[config.mk]
export PLATFORM = asap7
export DESIGN_NAME = bidiag_collector
export DESIGN_NICKNAME = d
export VERILOG_FILES = /design/src/rtl/bidiag_pkg.sv /design/src/rtl/bidiag_bank.sv /design/src/rtl/bidiag_collector.sv
export SDC_FILE = /design/constraint.sdc
export NUM_CORES = 2
export LEC_CHECK = 0
export BUFFER_PORTS_ARGS = -buffer_cell BUFx4_ASAP7_75t_R
export CORE_ASPECT_RATIO = 0.75
export CORE_UTILIZATION = 50
export CORNER = BC
export CTS_CLUSTER_SIZE = 25
export DETAILED_ROUTE_END_ITERATION = 10
export PLACE_DENSITY = 0.68
export SLEW_MARGIN = 25
export SYNTH_ARGS = -nofsm -noshare
export SYNTH_HDL_FRONTEND = slang
export SYNTH_SLANG_ARGS = --single-unit
[constraint.sdc]
# times in ps, capacitances in fF
create_clock -name clk -period 275 [get_ports clk]
set_input_delay 13.75 -clock clk [delete_from_list [all_inputs] [get_ports clk]]
set_output_delay 13.75 -clock clk [all_outputs]
set_load 5 [all_outputs]
[src/rtl/bidiag_pkg.sv]
// ============================================================================
// Module      : bidiag_pkg
// Description : Shared definitions for the bidiagonal matrix collector:
//               default widths, read-FSM state encoding and the helper that
//               maps an output word number to a bank entry.
//               Optional macro BIDIAG_TRANSPOSE_EN selects column-major
//               readout. When it is undefined, readout is row-major.
// Revision    : 1.0 - initial release
// ============================================================================
`default_nettype none

package bidiag_pkg;

  localparam int BIT_NUM      = 18;   // signed width of one real/imag part
  localparam int CHANNEL_SIZE = 16;   // complex entries in one 4x4 matrix
  localparam int ADDR_W       = $clog2(CHANNEL_SIZE);

  typedef enum logic [0:0] {
    IDLE = 1'b0,
    SEND = 1'b1
  } rd_state_t;

  // Output word k -> bank entry. A 4x4 transpose swaps the row and column
  // halves of the index: entry (k%4)*4 + k/4.
  function automatic logic [ADDR_W-1:0] out_index(input logic [ADDR_W-1:0] k);
`ifdef BIDIAG_TRANSPOSE_EN
    return {k[1:0], k[3:2]};
`else
    return k;
`endif
  endfunction

endpackage

`default_nettype wire

[src/rtl/bidiag_bank.sv]
// ============================================================================
// Module      : bidiag_bank
// Description : Two ping-pong banks of CHANNEL_SIZE complex entries held in
//               one register file. It has one synchronous write port and
//               one asynchronous read port. Contents are not reset.
// Ports       : clk        - clock
//               i_we       - write enable
//               i_wr_bank  - bank selected for writing
//               i_wr_addr  - entry selected for writing
//               i_wr_re/im - write data
//               i_rd_bank  - bank selected for reading
//               i_rd_addr  - entry selected for reading
//               o_rd_re/im - read data (combinational)
// Revision    : 1.0 - initial release
// ============================================================================
`default_nettype none

module bidiag_bank #(
  parameter int BIT_NUM      = bidiag_pkg::BIT_NUM,
  parameter int CHANNEL_SIZE = bidiag_pkg::CHANNEL_SIZE
) (
  input  logic                              clk,
  input  logic                              i_we,
  input  logic                              i_wr_bank,
  input  logic [$clog2(CHANNEL_SIZE)-1:0]   i_wr_addr,
  input  logic signed [BIT_NUM-1:0]         i_wr_re,
  input  logic signed [BIT_NUM-1:0]         i_wr_im,
  input  logic                              i_rd_bank,
  input  logic [$clog2(CHANNEL_SIZE)-1:0]   i_rd_addr,
  output logic signed [BIT_NUM-1:0]         o_rd_re,
  output logic signed [BIT_NUM-1:0]         o_rd_im
);

  localparam int DEPTH = 2 * CHANNEL_SIZE;

  logic signed [BIT_NUM-1:0] r_mem_re [0:DEPTH-1];
  logic signed [BIT_NUM-1:0] r_mem_im [0:DEPTH-1];

  // The bank number is the MSB of the flat address.
  always_ff @(posedge clk) begin
    if (i_we) begin
      r_mem_re[{i_wr_bank, i_wr_addr}] <= i_wr_re;
      r_mem_im[{i_wr_bank, i_wr_addr}] <= i_wr_im;
    end
  end

  assign o_rd_re = r_mem_re[{i_rd_bank, i_rd_addr}];
  assign o_rd_im = r_mem_im[{i_rd_bank, i_rd_addr}];

endmodule

`default_nettype wire

[src/rtl/bidiag_collector.sv]
// ============================================================================
// Module      : bidiag_collector
// Description : Collects 4x4 complex bidiagonalized matrices. The samples
//               arrive in row-major order and have no backpressure. The
//               module stores them in two ping-pong banks. Each complete
//               matrix is sent downstream as 16 words over a valid/ready
//               handshake, with a frame start flag and a frame end flag.
//               Macro BIDIAG_TRANSPOSE_EN (optional) selects column-major
//               readout. Timing is the same in both builds.
// Ports       : clk        - clock, rising edge
//               rst        - asynchronous active-high reset
//               valid_i    - input sample strobe
//               R_i / I_i  - input real / imag
//               ready_i    - downstream accepts current word
//               R_o / I_o  - output real / imag (registered)
//               valid_o    - output word valid
//               sof_o      - first word of a matrix
//               eof_o      - last word of a matrix
//               overflow_o - sticky: a sample was dropped because no bank was free
// Revision    : 1.0 - initial release
// ============================================================================
`default_nettype none

module bidiag_collector
  import bidiag_pkg::*;
#(
  parameter int BIT_NUM      = bidiag_pkg::BIT_NUM,
  parameter int CHANNEL_SIZE = bidiag_pkg::CHANNEL_SIZE
) (
  input  logic                      clk,
  input  logic                      rst,
  input  logic                      valid_i,
  input  logic signed [BIT_NUM-1:0] R_i,
  input  logic signed [BIT_NUM-1:0] I_i,
  input  logic                      ready_i,
  output logic signed [BIT_NUM-1:0] R_o,
  output logic signed [BIT_NUM-1:0] I_o,
  output logic                      valid_o,
  output logic                      sof_o,
  output logic                      eof_o,
  output logic                      overflow_o
);

  localparam logic [ADDR_W-1:0] LAST_IDX = ADDR_W'(CHANNEL_SIZE - 1);
  localparam logic [ADDR_W-1:0] ONE      = ADDR_W'(1);

  // Write side
  logic [1:0]        r_full;
  logic [1:0]        w_full_nxt;
  logic [ADDR_W-1:0] r_wr_cnt;
  logic              r_wr_bank;
  logic              r_overflow;
  logic              w_wr_en;

  // Read side
  rd_state_t                 r_state;
  logic [ADDR_W-1:0]         r_rd_cnt;
  logic                      r_rd_bank;
  logic                      r_valid_o;
  logic                      r_sof_o;
  logic                      r_eof_o;
  logic signed [BIT_NUM-1:0] r_re_o;
  logic signed [BIT_NUM-1:0] r_im_o;
  logic                      w_hs;
  logic                      w_last_hs;
  logic                      w_rd_bank;
  logic [ADDR_W-1:0]         w_rd_word;
  logic signed [BIT_NUM-1:0] w_rd_re;
  logic signed [BIT_NUM-1:0] w_rd_im;

  assign w_wr_en   = valid_i && !r_full[r_wr_bank];
  assign w_hs      = r_valid_o && ready_i;
  assign w_last_hs = w_hs && (r_rd_cnt == LAST_IDX);

  // The two banks can never be the write target and the read source at the
  // same time, so a set and a clear on the same edge always hit different bits.
  always_comb begin
    w_full_nxt = r_full;
    if (w_last_hs) begin
      w_full_nxt[r_rd_bank] = 1'b0;
    end
    if (w_wr_en && (r_wr_cnt == LAST_IDX)) begin
      w_full_nxt[r_wr_bank] = 1'b1;
    end
  end

  always_ff @(posedge clk or posedge rst) begin
    if (rst) begin
      r_full     <= '0;
      r_wr_cnt   <= '0;
      r_wr_bank  <= 1'b0;
      r_overflow <= 1'b0;
    end else begin
      r_full <= w_full_nxt;
      if (valid_i) begin
        if (r_full[r_wr_bank]) begin
          r_overflow <= 1'b1;
        end else if (r_wr_cnt == LAST_IDX) begin
          r_wr_cnt  <= '0;
          r_wr_bank <= ~r_wr_bank;
        end else begin
          r_wr_cnt <= r_wr_cnt + ONE;
        end
      end
    end
  end

  // Select the word that the output register loads next. If no word is
  // presented, load word 0 of rd_bank. After word 15, load word 0 of the
  // other bank. In all other cases, load the next word of the same bank.
  always_comb begin
    w_rd_bank = r_rd_bank;
    w_rd_word = '0;
    if (r_valid_o) begin
      if (r_rd_cnt == LAST_IDX) begin
        w_rd_bank = ~r_rd_bank;
      end else begin
        w_rd_word = r_rd_cnt + ONE;
      end
    end
  end

  bidiag_bank #(
    .BIT_NUM      (BIT_NUM),
    .CHANNEL_SIZE (CHANNEL_SIZE)
  ) u_bank (
    .clk       (clk),
    .i_we      (w_wr_en),
    .i_wr_bank (r_wr_bank),
    .i_wr_addr (r_wr_cnt),
    .i_wr_re   (R_i),
    .i_wr_im   (I_i),
    .i_rd_bank (w_rd_bank),
    .i_rd_addr (out_index(w_rd_word)),
    .o_rd_re   (w_rd_re),
    .o_rd_im   (w_rd_im)
  );

  // Read FSM. IDLE spends one cycle noticing that a bank is full. SEND then
  // loads word 0. This gives the fixed one-cycle gap between the full flag
  // being set and valid_o being asserted.
  always_ff @(posedge clk or posedge rst) begin
    if (rst) begin
      r_state   <= IDLE;
      r_rd_cnt  <= '0;
      r_rd_bank <= 1'b0;
      r_valid_o <= 1'b0;
      r_sof_o   <= 1'b0;
      r_eof_o   <= 1'b0;
      r_re_o    <= '0;
      r_im_o    <= '0;
    end else begin
      case (r_state)
        IDLE: begin
          if (r_full[r_rd_bank]) begin
            r_state  <= SEND;
            r_rd_cnt <= '0;
          end
        end
        SEND: begin
          if (!r_valid_o) begin
            r_valid_o <= 1'b1;
            r_sof_o   <= 1'b1;
            r_eof_o   <= 1'b0;
            r_rd_cnt  <= '0;
            r_re_o    <= w_rd_re;
            r_im_o    <= w_rd_im;
          end else if (w_hs) begin
            if (r_rd_cnt == LAST_IDX) begin
              r_rd_bank <= ~r_rd_bank;
              if (r_full[~r_rd_bank]) begin
                r_sof_o  <= 1'b1;
                r_eof_o  <= 1'b0;
                r_rd_cnt <= '0;
                r_re_o   <= w_rd_re;
                r_im_o   <= w_rd_im;
              end else begin
                r_valid_o <= 1'b0;
                r_sof_o   <= 1'b0;
                r_eof_o   <= 1'b0;
                r_state   <= IDLE;
              end
            end else begin
              r_sof_o  <= 1'b0;
              r_eof_o  <= (w_rd_word == LAST_IDX);
              r_rd_cnt <= w_rd_word;
              r_re_o   <= w_rd_re;
              r_im_o   <= w_rd_im;
            end
          end
        end
        default: r_state <= IDLE;
      endcase
    end
  end

  assign R_o        = r_re_o;
  assign I_o        = r_im_o;
  assign valid_o    = r_valid_o;
  assign sof_o      = r_sof_o;
  assign eof_o      = r_eof_o;
  assign overflow_o = r_overflow;

endmodule

`default_nettype wire
==> summary.txt <==
Critical path
  • Crit path capture type: register
  • Arrival @ worst endpoint: approximately 350 ps
  • Kind of critical path: reg2reg
  • Worst path required time: around 330 ps
  • Startpoint types: register
  • Crit path max fanout: 15

STA
  • Final hold violation count: 0
  • FMAX: 3450 MHz
  • RSZ-0062 raised after global routing: true
  • Part of the cycle the worst path needs: 1.05
  • Slew Viols, Final: 0
  • Normalized max-slew margin: 0.532
  • Period minus WS final: 290 ps
  • Setup violations, final: 36
  • Actual slew at the worst max-slew pin: 150 ps
  • Setup ws final: -15.0 ps
  • Max Clock Skew: 10.4 ps

Placement
  • Detail Placement HPWL: 13400 µm
  • GP Congestion: 0.587
  • Placed instance area: 808 µm²
  • Dpl ws: -6.52 ps
  • Post-Place Cells: 6281
  • IO buf count: 79

Detailed routing
  • Routed wl M4: 3050 µm
  • Top Layer Used: M7
  • First-pass DRT Iterations: 5
  • Total number of vias: about 57000
  • Routed wl M3: 9250 µm
  • Drt via density: 8.72
  • M2 WL: slightly above 8000 µm
  • DRT Wirelength: 21000 µm
  • Iteration-0 DRC Markers: 1626
  • Final ANT Viol Nets: 0
  • DR WL/cell: roughly 3.2 µm
  • DRC: 0

Finish
  • Commonest cells after routing, fill and taps aside: AO21x1, NOR2x1, DFFHQNx1, OA211x2, AND3x1
  • Layout fillers: 7654
  • Commonest non-fill, non-tap cell in the layout: AO21x1
  • Share of layout cells above drive strength 1: 0.206
  • Design Area, Final: 849 µm²
  • Final core occ: 0.539
  • Fin nets: 6181
  • Post-Layout Cell Count: 6500
  • P&R area growth vs syn: 7.12%
  • Diodes inserted: 0

Synth
  • Cell Area, Synth: between 700 and 800 µm²
  • Syn Inst Count: 6108
  • Distinct cells, synth: 44
  • Syn avg cell area: 0.130 µm²
  • Sequential-to-total area share from yosys stat: 0.449
  • Main synth FF type: DFFHQNx1
  • Share of the synthesized area in the top cell type: 0.424
  • Asr flop ratio synth: 0.0440
  • #FFs+latches synth: ~1200
  • Area leader, netlist: DFFHQNx1
  • Warnings, synthesis: 1
  • Synth top area cells: DFFHQNx1, AO21x1, NOR2x1

Clock tree
  • Clock Tree Buf Depth: 3
  • Clock root buffer: BUFx16f
  • CTS Sinks: 1205
  • Skew-Pair Late Insertion Delay: roughly 78 ps
  • CTS tree: done
  • Reg clk slew, reported paths: 18 ps
  • H-tree levels: 2
  • Clock buffer count from CTS: between 50 and 60

Global route
  • Vias in the first global route: 47700
  • Global-route wire length before repair: between 30000 and 40000 µm
  • Gr usage total: 0.139
  • GRT overflow: 0
  • Pin count of the biggest net entering global routing: 58

Floorplan
  • Initial core utilization: 0.503
  • Core area: ~1600 µm²
  • Area of the die: 1750 µm²
  • Row count: 127
  • Die X: ~48 µm
  • Num ports: 80
  • Die height: ~36 µm

Power and ir drop
  • Peak supply drop: 17.7 mV
  • Power per standard cell area: 33200 nW/µm²
  • LEAKAGE: 556 nW
  • Total power: between 20 and 30 mW

Flow run
  • Max-cap violations: 0

Outcome
  • Outcome: complete, but fails checks
  • Failing checks: negative setup slack

Worst hold path
  • Min-Delay Path Class: in2reg
==> power breakdown <==
part	total, mW	switching, mW	internal (mW)
logic	12.4	6.15	6.21
registers	10.5	1.06	9.42
clock network	5.32	2.30	3.02
total	28.1	9.51	18.6
==> synthesized netlist by cell type (2+ instances only) <==
cell type and instances:
AO21x1 1556, NOR2x1 1174, DFFHQNx1 1152, BUFx2 578
OA211x2 293, AND3x1 260, NAND2x1 174, INVx1 171
AND2x2 160, OR4x1 137, AO221x1 61, DFFASRHQNx1 53
BUFx3 50, OA21x2 50, OAI21x1 42, AND4x1 41
OA22x2 36, OR3x1 28, AOI21x1 23, OAI22x1 8
AO221x2 7, NAND3x1 7, AOI211x1 5, BUFx4f 5
BUFx6f 5, OR2x2 5, XNOR2x2 5, AO31x2 3
AO33x2 2, INVx2 2, XOR2x2 2
==> timing repair <==
item,4_1_cts,5_1_grt
setup buffers,7,18
hold endpoints to repair,1217,0
setup endpoints to repair,36,63
gates cloned,3,4
pin swaps,19,28
hold buffers,88,0
resized for setup,19,33
==> final cells by class <==
class                      instances  area (µm²)  share of cell area
clock buffer                      94        28.3              0.0334
timing repair buffer             561        62.3              0.0734
tap                              318        9.27              0.0109
tie                               53        2.32             0.00273
inverter                         174        7.77             0.00915
sequential                      1205         356               0.419
multi-input combinational       4090         382               0.451
clock inverter                     5       0.394            0.000464
==> flip-flops by register name (all words and copies together), names as in the netlist <==
name	count
u_bank.r_mem_re	576
u_bank.r_mem_im	576
r_rd_bank	1
r_full	2
r_state	1
valid_o	1
overflow_o	1
I_o	18
r_rd_cnt	4
R_o	18
r_wr_bank	1
r_wr_cnt	4
eof_o	1
sof_o	1
==> cells by family (layout without fill, tap and decap cells) <==
group           Yosys count  in the layout  synth area share
compound gates         2089           2089             0.255
buf+inv                 814            834            0.0703
other cells               1             53         0.0000552
simple gates           1992           1994             0.224
flops                  1205           1205             0.449
xor+xnor                  7              7           0.00142
==> worst max-delay path: stages (launching register included) <==
cell and delay [ps]:
DFFASRHQNx1 59, OR3x2 36, BUFx6f 16, OR3x2 29
OR3x1 22, AO21x2 20, BUFx6f 14, BUFx12f 13
NOR2x2 13, AO221x1 20
==> routing by layer <==
layer / GRT usage / vias up
M4: 0.0378 / 276
M3: 0.260 / 4131
M5: 0.0184 / 12
M2: 0.365 / 31500
M7: 0 / -
M6: 0.00119 / 2
M1: - / 20800
==> worst paths after layout <==
check | cells past startpoint | endpoint | slack [ps] | from
max | 9 | I_o[1] | -15 | r_rd_cnt[0]
min | 4 | u_bank.r_mem_re[23][16] | 11 | R_i[16]
max reg2reg | 9 | I_o[1] | -15 | r_rd_cnt[0]
min reg2reg | 2 | u_bank.r_mem_im[9][10] | 45 | u_bank.r_mem_im[9][10]
max in group asynchronous | 8 | R_o[7] | 169 | rst
min in group asynchronous | 7 | r_full[1] | 18 | rst
==> per-stage QoR <==
step / TNS, ps / hold slack, ps
2_1_floorplan: 0 / 14.5
3_3_place_gp: -48.3 / 36.7
3_5_place_dp: -79.6 / 35.5
4_1_cts: -32.9 / 0.485
5_1_grt: -396 / 6.58
6_report: -309 / 10.8
No activity file was read; power rests on OpenSTA's default activity.
